===== config.mk =====
export PLATFORM = ihp-sg13g2
export DESIGN_NAME = fft_frame_feeder
export DESIGN_NICKNAME = d
export VERILOG_FILES = /design/src/rtl/fft_frame_feeder.sv
export SDC_FILE = /design/constraint.sdc
export NUM_CORES = 1
export LEC_CHECK = 0
export BUFFER_PORTS_ARGS = -buffer_cell sg13g2_buf_4
export CAP_MARGIN = 20
export CORE_UTILIZATION = 48
export DETAILED_ROUTE_END_ITERATION = 8
export PLACE_DENSITY = 0.67
export SYNTH_ARGS = -nofsm -noshare
export SYNTH_HDL_FRONTEND = slang
export SYNTH_SLANG_ARGS = --single-unit

===== constraint.sdc =====
create_clock -name i_clk -period 2.5 [get_ports i_clk]
set_input_delay 0 -clock i_clk [delete_from_list [all_inputs] [get_ports i_clk]]
set_output_delay 0 -clock i_clk [all_outputs]
set_load 0.1 [all_outputs]

===== src/rtl/fft_frame_feeder.sv =====
// Frame feeder between a non-stallable sample source and an AXI-Stream FFT input.
// Buffers samples in a small FWFT FIFO after configuration and marks frame boundaries with tlast.
module fft_frame_feeder #(
  parameter int DATA_W     = 32,
  parameter int FRAME_LEN  = 1024,
  parameter int FIFO_DEPTH = 16
) (
  input  logic              i_clk,
  input  logic              i_rst,
  input  logic              i_cfg_done,
  input  logic              i_sample_valid,
  input  logic [DATA_W-1:0] i_sample_data,
  output logic [DATA_W-1:0] o_m_axis_tdata,
  output logic              o_m_axis_tvalid,
  input  logic              i_m_axis_tready,
  output logic              o_m_axis_tlast,
  output logic              o_overflow,
  output logic [15:0]       o_frame_count,
  output logic              o_busy
);

  localparam int AW = $clog2(FIFO_DEPTH);
  localparam int IW = $clog2(FRAME_LEN);
  localparam logic [AW:0]   DEPTH_C    = (AW+1)'(FIFO_DEPTH);
  localparam logic [IW-1:0] LAST_IDX_C = IW'(FRAME_LEN - 1);

  typedef enum logic {WAIT_CFG = 1'b0, RUN = 1'b1} state_t;

  state_t            state_q, state_d;
  logic [AW-1:0]     wr_ptr_q, wr_ptr_d;
  logic [AW-1:0]     rd_ptr_q, rd_ptr_d;
  logic [AW:0]       cnt_q, cnt_d;
  logic [IW-1:0]     idx_q, idx_d;
  logic              ovf_q, ovf_d;
  logic [15:0]       fcnt_q, fcnt_d;
  logic [DATA_W-1:0] mem_q [FIFO_DEPTH];
  logic              full, wr_en, rd_en;

  // Full is judged on registered occupancy only, so a same-cycle read never makes room.
  always_comb begin
    full     = (cnt_q == DEPTH_C);
    rd_en    = (cnt_q != '0) && i_m_axis_tready;
    wr_en    = (state_q == RUN) && i_sample_valid && !full;
    state_d  = state_q;
    wr_ptr_d = wr_ptr_q;
    rd_ptr_d = rd_ptr_q;
    cnt_d    = cnt_q;
    idx_d    = idx_q;
    ovf_d    = ovf_q;
    fcnt_d   = fcnt_q;
    if (state_q == WAIT_CFG && i_cfg_done) state_d = RUN;
    if (wr_en) wr_ptr_d = wr_ptr_q + 1'b1;
    if (rd_en) begin
      rd_ptr_d = rd_ptr_q + 1'b1;
      idx_d    = idx_q + 1'b1;
      if (idx_q == LAST_IDX_C) fcnt_d = fcnt_q + 1'b1;
    end
    case ({wr_en, rd_en})
      2'b10:   cnt_d = cnt_q + 1'b1;
      2'b01:   cnt_d = cnt_q - 1'b1;
      default: cnt_d = cnt_q;
    endcase
    if (state_q == RUN && i_sample_valid && full) ovf_d = 1'b1;
  end

  always_ff @(posedge i_clk) begin
    if (i_rst) begin
      state_q  <= WAIT_CFG;
      wr_ptr_q <= '0;
      rd_ptr_q <= '0;
      cnt_q    <= '0;
      idx_q    <= '0;
      ovf_q    <= 1'b0;
      fcnt_q   <= '0;
    end else begin
      state_q  <= state_d;
      wr_ptr_q <= wr_ptr_d;
      rd_ptr_q <= rd_ptr_d;
      cnt_q    <= cnt_d;
      idx_q    <= idx_d;
      ovf_q    <= ovf_d;
      fcnt_q   <= fcnt_d;
    end
  end

  // Sample storage carries no reset; validity is tracked by the occupancy count.
  always_ff @(posedge i_clk) begin
    if (wr_en && !i_rst) mem_q[wr_ptr_q] <= i_sample_data;
  end

  assign o_m_axis_tdata  = mem_q[rd_ptr_q];
  assign o_m_axis_tvalid = (cnt_q != '0);
  assign o_m_axis_tlast  = (cnt_q != '0) && (idx_q == LAST_IDX_C);
  assign o_overflow      = ovf_q;
  assign o_frame_count   = fcnt_q;
  assign o_busy          = (state_q == RUN);

endmodule


-- After elaboration in Yosys (flattened, before gate mapping)
Memories as Yosys holds them, arrays and structs flattened. A register that Yosys moved wholly into a read port is not among the register bits.
Index checks and enable logic that the tools add are counted.
- bits in registers: 41
- bits of input ports: 37
- output and inout bits: 52
- memory bits (writable): 512
- word-level logic and storage cells: 36
- memories kept: 1
- $add $sub $neg: 6
- bitwise operators: 1
- reductions and logical operators: 12
- equality and inequality tests: 4
- mux-type cells: 5
- memory list (name ; depth ; width ; rd ports ; clocked after memory_dff ; wr ports ; line ; RTL):
    mem_q ; 16 ; 32 ; 1 ; 1 ; 1 ; 36 ; logic [DATA_W-1:0] mem_q [FIFO_DEPTH];
- operator list (operator ; count):
    16-bit by 1-bit adder with 16-bit output, second input constant ; 1
    10-bit by 1-bit adder with 10-bit output, second input constant ; 1
    10-bit == test, second input constant ; 1
    5-bit one-hot mux with 2 select lines ; 1
    4-bit by 1-bit adder with 4-bit output, second input constant ; 2
    4-bit 2-to-1 mux ; 2
    1-bit logical AND ; 7
    5-bit by 1-bit adder with 5-bit output, second input constant ; 1
    5-bit == test, second input constant ; 1
    5-bit nonzero test ; 1
    5-bit by 1-bit subtractor with 5-bit output, second input constant ; 1
    2-bit by 1-bit == test with 1-bit output, second input constant ; 1
    2-bit == test, second input constant ; 1
    1-bit logical NOT ; 2
    1-bit 2-to-1 mux ; 2
    2-bit AND reduction ; 1
    2-bit nonzero test ; 1
    1-bit inverter ; 1

-- Longest topological paths before layout
Gate-level depths: netlist of run 1.
- depth in word-level cells: 6
- depth in mapped cells: 10
- mapped depth without buffers: 5

-- Worst setup path after synthesis of run 1
Ideal clock, no wire load.
- path kind: register to register
- from: register fcnt_q[4], in the netlist o_frame_count[4]
- to: register fcnt_q[15], in the netlist o_frame_count[15]
- stages on the path, launching flop included: 8
- data required time: 2373 ps
- library setup time: 127 ps
- path slack: 1018 ps
- data arrival time: 1355 ps
- path through: dfrbpq_1 buf_2 nand4_1 buf_1 nor3_2 nand4_1 or3_1 a21oi_2
- longest elaborated chain between the ends: 1
- ends and longest elaborated chain (what ; line ; RTL):
    from (decl) ; 35 ; logic [15:0] fcnt_q, fcnt_d;
    from (signal assigned) ; 82 ; fcnt_q <= fcnt_d;
    16-bit by 1-bit adder with 16-bit output ; 56 ; if (idx_q == LAST_IDX_C) fcnt_d = fcnt_q + 1'b1;
Every way passes these cells.
A chain may end at the register's enable or synchronous reset.

==> results of run 1 <==
==> metal layers <==
layer	global-route usage [%]	share of wire [%]
Metal2	20.4	53
Metal3	14.1	46
Metal4	0.0203	0.73
Metal5	0	0
==> synthesized netlist by cell type (all sizes together) (4+ instances only) <==
cell type	number
mux2	512
or2	4
nand4	10
inv	12
nor3	9
nor4	11
nor2	42
or3	5
mux4	160
buf	203
nand2	26
a21oi	17
nand3	14
o21ai	15
dfrbpq	557
xnor2	11
and2	5
xor2	13
a221oi	4
==> cell type report <==
cell class	count	area, sq um	share of cell area (%)
clock buffers	98	4420	7.79
inverters	12	72.6	0.128
multi-input cells	867	17500	30.8
flip-flops and latches	557	27300	48.1
tie cells	557	4040	7.12
repair buffers	337	3490	6.14
==> worst register-to-register path, stage delays in order (launching register included) <==
cell	delay, ns
dfrbpq_1	0.24
or4_1	0.31
nor2_2	0.18
nor4_2	0.09
nand2_1	0.19
buf_1	0.42
mux2_1	0.26
==> power groups by stage <==
stage	combinational, mW	clock [mW]	sequential (mW)
floorplan	3.18	0	12.7
global placement	3.83	0	12.8
detailed placement	3.86	0	12.8
CTS	3.91	8.47	12.7
global route	4.07	8.78	12.7
finish	3.86	8.39	12.7
==> state kept, by name, summed over array words and instances (netlist names), named ones only <==
name           cells
o_frame_count     16
o_busy             1
cnt_q              5
idx_q             10
o_overflow         1
rd_ptr_q           4
mem_q            512
wr_ptr_q           4
==> stage by stage <==
stage / hold slack [ns] / util [%] / cell area (sq um)
global placement: 0.176 / 52.0 / 51800
finish: 0.219 / 57.0 / 56800
CTS: 0.160 / 57.0 / 56800
detailed placement: 0.174 / 52.0 / 51800
floorplan: 0.108 / - / 52500
global route: 0.165 / 57.0 / 56800
==> final timing paths <==
kind | startpoint | end | slack (ns) | depth (start not counted)
max | flop | o_m_axis_tdata[6] | 0.49 | 6
min | i_cfg_done | o_busy$_SDFFE_PP0P_ | 0.22 | 4
max reg2reg | cnt_q[1]$_SDFFE_PP0P_ | mem_q[4][11]$_DFFE_PP_ | 0.67 | 6
min reg2reg | mem_q[8][2]$_DFFE_PP_ | mem_q[8][2]$_DFFE_PP_ | 0.31 | 1
==> layout by cell type (no fill, tap or decap), types with 8 or more instances in the layout <==
| cell type | instances |
|---|---|
| buf_2 | 22 |
| tiehi | 557 |
| xor2_1 | 13 |
| nand3_1 | 14 |
| inv_1 | 10 |
| buf_4 | 91 |
| dfrbpq_1 | 557 |
| xnor2_1 | 11 |
| o21ai_1 | 15 |
| buf_16 | 97 |
| nor2_1 | 41 |
| buf_1 | 187 |
| nand4_1 | 10 |
| nand2_2 | 11 |
| a21oi_2 | 9 |
| mux4_1 | 160 |
| nand2_1 | 15 |
| mux2_1 | 512 |
| dlygate4sd3_1 | 36 |
| a21oi_1 | 8 |
==> kinds of logic after synthesis <==
kind of cell,after synthesis
AND/OR/NAND/NOR,135
other,1
buffers and inverters,215
AO/OA/AOI/OAI,36
flip-flops,557
multiplexers,672
XOR/XNOR,24
==> flow_metrics.py, run 1 <==
metrics = {
    "synthesis": {
        "synth.area.mux_share_pct": 31.7,
        "synth.area.top_cells": "dfrbpq_1 (56%), mux2_1 (19%), mux4_1 (13%)",
        "synth_comb_area_leader": "multiplexers",
        "synthSimpleGateAreaFrac_pct": 2.75,
        "ys_seq_area_share_pct": 56.3,
        "synth_compound_area_share_pct": 0.819,
        "syn_avg_cell_area_sq_um": 29.6,
        "syn_area_sq_um": 48500,
        "synth-warning-count": 1,
        "synthXorXnorAreaFrac_pct": 0.718,
        "yosys.area.top_type_share_pct": 56.3,
        "ys.flop_type": "dfrbpq_1",
        "synth_seq_cells": 557,
        "synth_area_leader_cell": "dfrbpq_1",
        "synth_cells": 1640,
        "synth_cell_type_count": 37,
    },
    "floorplan": {
        "core_sq_um": 99500,
        "start_util_pct": 48.7,
        "die_w_um": 353,
        "tapCellCount": 0,
        "ios": 89,
        "die_area_sq_um": 125000,
        "row_count": 83,
        "die_y_um": 353,
    },
    "grt": {
        "track_usage_pct": 8.49,
        "grt_max_degree": 17,
        "grt_pass1_wl_mm": 123,
        "overflow": 0,
        "antenna_found_initial": 0,
        "grt_pass1_vias": 16200,
    },
    "cts": {
        "cts_buffer_depth": 3,
        "tritoncts": "done",
        "hold_buffers": 36,
        "cts-root-buf": "buf_16",
        "clk_pin_slew_ns": 0.02,
        "cts-buffers-inserted": 87,
        "cts_setup_buffers": 0,
        "cts_sinks": 557,
        "cts-htree-levels": 4,
        "clk_latency_ns": 0.34,
        "post_cts_resized": 0,
    },
    "setup_path": {
        "max_stage_delay_ns": 0.31,
        "endpoint_kind": "output port",
        "critical_path.cell_chain": "buf_1 > buf_1 > buf_1 > mux4_1 > mux4_1 > buf_4",
        "slowest_stage": "dfrbpq_1",
        "crit_path_start_kind": "flop",
        "cp_top_family": "buffers and inverters",
        "worstPathBufferInverterCount": 4,
        "cpMostUsedCell": "buf_1",
        "arrival_ns": 2.01,
        "worstSetupPathType": "reg2out",
        "required_ns": 2.50,
        "critPathMaxFanout": 7,
    },
    "power": {
        "seqPwrFrac_pct": 50.9,
        "comb_power_share_pct": 15.5,
        "swShare_pct": 19.7,
        "total_power_mw": 24.9,
        "p_sw_mw": 4.92,
        "ir_drop_v": 0.00608,
        "leakage_nw": 3100,
        "power.density_nw_per_um2": 439,
        "p_clk_share_pct": 33.6,
        "p_int_mw": 20.0,
    },
    "place": {
        "pre_cts_ws_ns": 0.689,
        "io_buffers": 88,
        "gp_congestion": 0.473,
        "dpl.cell_count": 2294,
        "hpwl_mm": 59.0,
    },
    "detailed_routing": {
        "wire_per_inst_um": 33.3,
        "drtPass1Iterations": 4,
        "wl_metal4_um": 588,
        "totalWireLength_mm": 80.9,
        "num_vias": 14400,
        "wl_metal2_mm": 43.0,
        "detail-route-antenna-nets": 0,
        "drt_iter0_markers": 524,
        "metal3_length_mm": 37.4,
        "via_per_inst": 5.92,
        "drc_errors": 0,
    },
    "hold_path": {
        "hp-class": "in2reg",
    },
    "cells_and_area": {
        "num_antenna_cells": 0,
        "syn_to_final_growth_pct": 17.1,
        "finalNetCount": 2456,
        "drive_above_1_share_pct": 10.2,
        "fin_cells": 2428,
        "num-fill-cells": 4741,
    },
    "timing": {
        "setup_viol": 0,
        "hold_violations": 0,
        "timing.fmax_mhz": 497,
        "setup_tns_ns": 0,
        "fanout_violations": 1,
        "max_slew_margin_pct": 80.7,
        "worst_slack_ns": 0.489,
        "slew_violations": 0,
        "fin_skew_ns": 0.00821,
        "fin_crit_sh_pct": 80.5,
        "post-route-min-period_ns": 2.01,
        "worstMarginPinSlew_ns": 0.483,
        "rsz0062_at_grt": "false",
    },
    "flow_run": {
        "maxCapViolCount": 0,
    },
    "status": {
        "violations": "max-fanout violations",
        "run_status": "finished with violations",
    },
}
No activity file was read; power rests on OpenSTA's default activity.
==> run 2: changes to the inputs <==
--- a/config.mk
+++ b/config.mk
@@ -9,7 +9,7 @@
 export CAP_MARGIN = 20
 export CORE_UTILIZATION = 48
 export DETAILED_ROUTE_END_ITERATION = 8
-export PLACE_DENSITY = 0.67
+export PLACE_DENSITY = 0.69
 export SYNTH_ARGS = -nofsm -noshare
 export SYNTH_HDL_FRONTEND = slang
 export SYNTH_SLANG_ARGS = --single-unit
==> constraint.sdc (replaced) <==
create_clock -name i_clk -period 1.65 [get_ports i_clk]
set_input_delay 0 -clock i_clk [delete_from_list [all_inputs] [get_ports i_clk]]
set_output_delay 0 -clock i_clk [all_outputs]
set_load 0.1 [all_outputs]
==> run 2 against run 1 <==
  * The run still ends with max-fanout violations unresolved
  * Sequential power grew 51%
  * Clock power grew 51%
  * Register-to-register slack lost 0.56 ns
  * Clock skew grew 0.0046 ns
  * Combinational power grew 60%
  * Wire length shrank 1.3%
  * Non-clock buffer count grew 32
  * First-iteration DRC count shrank 2.3%
  * Worst hold slack lost 0.0034 ns
  * Sequential share of layout area shrank 1.1 points
  * Setup slack lost 0.42 ns
  * Critical endpoint is now o_m_axis_tdata[22]
==> flow_metrics.py, run 2 (same netlist as run 1, synthesis figures left out) <==
metrics = {
    "floorplan": {
        "start_util_pct": 48.7,
        "row_count": 83,
        "die_y_um": 353,
        "ios": 89,
        "die_area_sq_um": 125000,
        "die_w_um": 353,
        "tapCellCount": 0,
        "core_sq_um": 99500,
    },
    "place": {
        "hpwl_mm": 58.9,
        "io_buffers": 88,
        "gp_congestion": 0.479,
        "dpl_cell_area_sq_um": 52600,
    },
    "detailed_routing": {
        "drc_errors": 0,
        "drtPass1Iterations": 5,
        "via_per_inst": 5.84,
        "num_vias": 14400,
        "drt_iter0_markers": 512,
        "totalWireLength_mm": 79.9,
        "wire_per_inst_um": 32.5,
        "detail-route-antenna-nets": 0,
    },
    "setup_path": {
        "worstPathBufferInverterCount": 4,
        "worstSetupPathType": "reg2out",
        "arrival_ns": 1.59,
        "slowest_stage": "mux4_1",
        "max_stage_delay_ns": 0.28,
        "crit_path_start_kind": "flop",
        "critical_path.cell_chain": "buf_8 > buf_2 > buf_4 > mux4_1 > mux4_1 > buf_4",
        "endpoint_kind": "output port",
        "critPathMaxFanout": 8,
        "required_ns": 1.65,
        "cp_top_family": "buffers and inverters",
    },
    "power": {
        "ir_drop_v": 0.00812,
        "power.density_nw_per_um2": 655,
        "leakage_nw": 3050,
        "total_power_mw": 38.1,
    },
    "grt": {
        "grt_pass1_wl_mm": 123,
        "antenna_found_initial": 0,
        "track_usage_pct": 8.42,
        "grt_pass1_vias": 16400,
        "overflow": 0,
        "grt_max_degree": 17,
    },
    "timing": {
        "hold_violations": 0,
        "timing.fmax_mhz": 631,
        "post-route-min-period_ns": 1.59,
        "fin_crit_sh_pct": 96.1,
        "setup_viol": 0,
        "max_slew_margin_pct": 85.9,
        "rsz0062_at_grt": "true",
        "worstMarginPinSlew_ns": 0.352,
        "fin_skew_ns": 0.0128,
        "fanout_violations": 1,
        "slew_violations": 0,
    },
    "status": {
        "violations": "max-fanout violations",
        "run_status": "finished with violations",
    },
    "cells_and_area": {
        "num-fill-cells": 4684,
        "largest_reg_flops": 512,
        "final_cell_mix": "tiehi (557), dfrbpq_1 (556), mux2_1 (512)",
        "largest-register": "mem_q",
        "finalNetCount": 2488,
        "syn_to_final_growth_pct": 19.8,
        "layout_commonest_cell": "tiehi",
        "fin_area_sq_um": 58100,
        "finalCoreUtilization_pct": 58.4,
        "drive_above_1_share_pct": 14.2,
        "num_antenna_cells": 0,
    },
    "cts": {
        "clk_latency_ns": 0.34,
        "cts-htree-levels": 4,
        "cts_sinks": 557,
        "cts-buffers-inserted": 87,
        "cts_buffer_depth": 3,
        "clk_pin_slew_ns": 0.02,
        "tritoncts": "done",
        "cts-root-buf": "buf_16",
    },
    "hold_path": {
        "hp-class": "in2reg",
    },
    "flow_run": {
        "maxCapViolCount": 0,
    },
}
-- run 2: metrics by stage --
stage	setup WS, ns	hold slack, ns	std cells	TNS (ns)
2_1_floorplan	0.168	0.108	2196	0
3_5_place_dp	0.0879	0.181	2311	0
3_3_place_gp	0.134	0.180	2311	0
4_1_cts	0.000401	0.154	2445	0
5_1_grt	-0.0441	0.166	2460	-0.192
6_report	0.0640	0.215	2460	0
-- run 2: routing by layer --
| layer | share of wire, % | wire [um] | up-vias | global-route usage [%] |
|---|---|---|---|---|
| Metal1 | - | - | 7688 | - |
| Metal2 | 53 | 42100 | 6566 | 19.8 |
| Metal4 | 0.80 | 636 | 6 | 0.0372 |
| Metal5 | 0.11 | 91 | - | 0 |
| Metal3 | 46 | 37100 | 100 | 14.3 |
-- run 2: power by group --
group | internal, mW | switching (mW)
Combinational | 3.02 | 3.15
Sequential | 19.0 | 0.207
Clock | 8.57 | 4.14
-- run 2: worst reg2reg max path, stage delays in order, from the launching register on --
cell and delay, ns:
dfrbpq_1 0.22, or4_1 0.27, nor2_2 0.17, nor4_2 0.09, buf_2 0.11, nand2_2 0.05
buf_1 0.14, buf_4 0.18, mux2_1 0.20
-- run 2: cell type report --
cell class              instances  area, sq um  area share, %
flip-flops and latches        557        27300           47.0
clock buffers                  98         4420           7.61
repair buffers                369         4800           8.26
multi-input cells             867        17500           30.1
tie cells                     557         4040           6.96
inverters                      12         72.6          0.125
-- run 2: timing repair --
| action | CTS | global route |
|---|---|---|
| hold buffers | 36 | 0 |
| endpoints found under the setup margin | 22 | 182 |
| resized for setup | 25 | 25 |
| gates cloned | 0 | 0 |
| hold endpoints to repair | 259 | 0 |
| setup buffers | 0 | 15 |
| pin swaps | 0 | 8 |
-- run 2: worst paths after layout --
kind | cells past startpoint | to | slack (ns) | from
max | 6 | o_m_axis_tdata[22] | 0.06 | flop
min | 4 | o_busy$_SDFFE_PP0P_ | 0.22 | i_cfg_done
max reg2reg | 8 | mem_q[5][6]$_DFFE_PP_ | 0.11 | cnt_q[2]$_SDFFE_PP0P_
min reg2reg | 2 | o_overflow$_SDFFE_PP0P_ | 0.29 | o_overflow$_SDFFE_PP0P_
==> run 3: changes to the inputs <==
--- a/config.mk
+++ b/config.mk
@@ -7,6 +7,7 @@
 export LEC_CHECK = 0
 export BUFFER_PORTS_ARGS = -buffer_cell sg13g2_buf_4
 export CAP_MARGIN = 20
+export CORE_ASPECT_RATIO = 1.75
 export CORE_UTILIZATION = 48
 export DETAILED_ROUTE_END_ITERATION = 8
 export PLACE_DENSITY = 0.69
==> run 3 against run 2 <==
  * The run still ends with max-fanout violations unresolved
  * Wire length is 5.7% higher
  * Global-route usage increased by 0.38 points
  * Critical path depth unchanged
  * Largest cell class unchanged
==> flow_metrics.py, run 3 (same netlist as run 1, synthesis figures left out) <==
metrics = {
    "timing": {
        "fin_crit_sh_pct": 93.8,
        "timing.fmax_mhz": 646,
        "slew_violations": 0,
        "worstMarginPinSlew_ns": 0.396,
        "hold_violations": 0,
        "max_slew_margin_pct": 84.2,
        "worst_slack_ns": 0.103,
        "setup_viol": 0,
        "fanout_violations": 1,
        "rsz0062_at_grt": "true",
        "post-route-min-period_ns": 1.55,
        "setup_tns_ns": 0,
        "fin_skew_ns": 0.00702,
    },
    "cells_and_area": {
        "multi_input_area_sq_um": 17500,
        "finalNetCount": 2506,
        "finalCoreUtilization_pct": 58.3,
        "num-fill-cells": 4706,
        "syn_to_final_growth_pct": 19.9,
        "final_cell_mix": "tiehi (557), dfrbpq_1 (556), mux2_1 (512)",
        "largest_reg_flops": 512,
        "num_antenna_cells": 0,
        "ff_latch_area_sq_um": 27300,
        "drive_above_1_share_pct": 14.0,
        "layout_commonest_cell": "tiehi",
        "fin_cells": 2478,
        "largest-register": "mem_q",
    },
    "setup_path": {
        "slowest_stage": "and2_2",
        "critical_path.cell_chain": "or4_1 > nor2_2 > nor4_2 > and2_2 > buf_2 > mux2_1",
        "max_stage_delay_ns": 0.26,
        "endpoint_kind": "flop",
        "crit_path_start_kind": "flop",
        "arrival_ns": 1.75,
        "worstSetupStartpoint": "cnt_q[2]$_SDFFE_PP0P_",
        "worstSetupPathType": "reg2reg",
        "required_ns": 1.85,
        "critPathMaxFanout": 6,
        "reg2reg_from": "cnt_q[2]$_SDFFE_PP0P_",
    },
    "floorplan": {
        "die_y_um": 456,
        "row_count": 110,
        "die_area_sq_um": 125000,
        "ios": 89,
        "core_sq_um": 99800,
        "die_w_um": 275,
        "start_util_pct": 48.6,
        "tapCellCount": 0,
    },
    "place": {
        "dpl.cell_count": 2337,
        "pre_cts_ws_ns": 0.0476,
        "gp_congestion": 0.489,
        "hpwl_mm": 63.0,
        "io_buffers": 88,
    },
    "grt": {
        "metal4_usage_pct": 0.142,
        "grt.busiest_layer": "Metal2",
        "gr-usage-metal3_pct": 12.9,
        "grtUsagemetal2_pct": 23.2,
        "grt_pass1_wl_mm": 128,
        "track_usage_pct": 8.80,
        "grt_pass1_vias": 16400,
        "antenna_found_initial": 0,
        "overflow": 0,
        "grt_max_degree": 17,
    },
    "detailed_routing": {
        "drc_errors": 0,
        "via_per_inst": 5.99,
        "wire_per_inst_um": 34.1,
        "num_vias": 14900,
        "drt_iter0_markers": 613,
        "totalWireLength_mm": 84.5,
        "drtPass1Iterations": 5,
        "detail-route-antenna-nets": 0,
    },
    "cts": {
        "cts-root-buf": "buf_16",
        "tritoncts": "done",
        "clk_latency_ns": 0.33,
        "clk_pin_slew_ns": 0.02,
        "cts-buffers-inserted": 87,
        "cts_sinks": 557,
        "cts_buffer_depth": 3,
        "cts-htree-levels": 4,
    },
    "hold_path": {
        "hp-class": "in2reg",
        "worstHoldStart": "i_cfg_done",
    },
    "status": {
        "run_status": "finished with violations",
        "violations": "max-fanout violations",
    },
    "power": {
        "leakage_nw": 3060,
        "ir_drop_v": 0.0120,
        "total_power_mw": 38.1,
        "power.density_nw_per_um2": 655,
    },
    "flow_run": {
        "maxCapViolCount": 0,
    },
}
run 3: cell count changes in the layout (fill, tap and decap cells not counted):
cell | before | now
buf_1 | 118 | 139
buf_8 | 54 | 40
buf_16 | 97 | 100
buf_4 | 117 | 125
run 3: worst max-delay path: cells and delay by family, from the launching register on:
family	cells	cell delay, ns
buf+inv	1	0.22
simple gates	4	0.77
flops	1	0.23
mux	1	0.20
run 3: cell type report:
cell class              count  share of cell area (%)
clock buffers              98                    7.60
inverters                  12                   0.125
multi-input cells         867                    30.0
flip-flops and latches    557                    46.9
tie cells                 557                    6.95
repair buffers            387                    8.38
run 3: timing repair:
action,CTS,global route
hold buffers,36,0
pin swaps,0,1
gates resized for setup,19,16
endpoints found under the setup margin,32,47
setup buffers,2,5
endpoints found under the hold margin,264,0
run 3: final timing paths:
check	end	slack, ns	cells past startpoint
worst max-delay path	mem_q[15][5]$_DFFE_PP_	0.10	6
worst min-delay path	o_busy$_SDFFE_PP0P_	0.24	4
worst max register to register	mem_q[15][5]$_DFFE_PP_	0.10	6
worst min register to register	o_overflow$_SDFFE_PP0P_	0.29	2
run 3: per-stage QoR:
stage / instance area, sq um / hold WS [ns]
detailed placement: 52800 / 0.186
CTS: 58000 / 0.174
global route: 58200 / 0.178
finish: 58200 / 0.242
floorplan: 52500 / 0.108
global placement: 52800 / 0.190
run 3: where the power goes:
group,internal [mW],switching [mW]
clock,8.57,4.15
sequential,19.0,0.203
combinational,3.02,3.19
run 3: per-layer routing:
metal | routed length, um | part of all wire [%]
Metal3 | 34500 | 41
Metal5 | 0 | 0
Metal4 | 1500 | 1.8
Metal2 | 48500 | 57
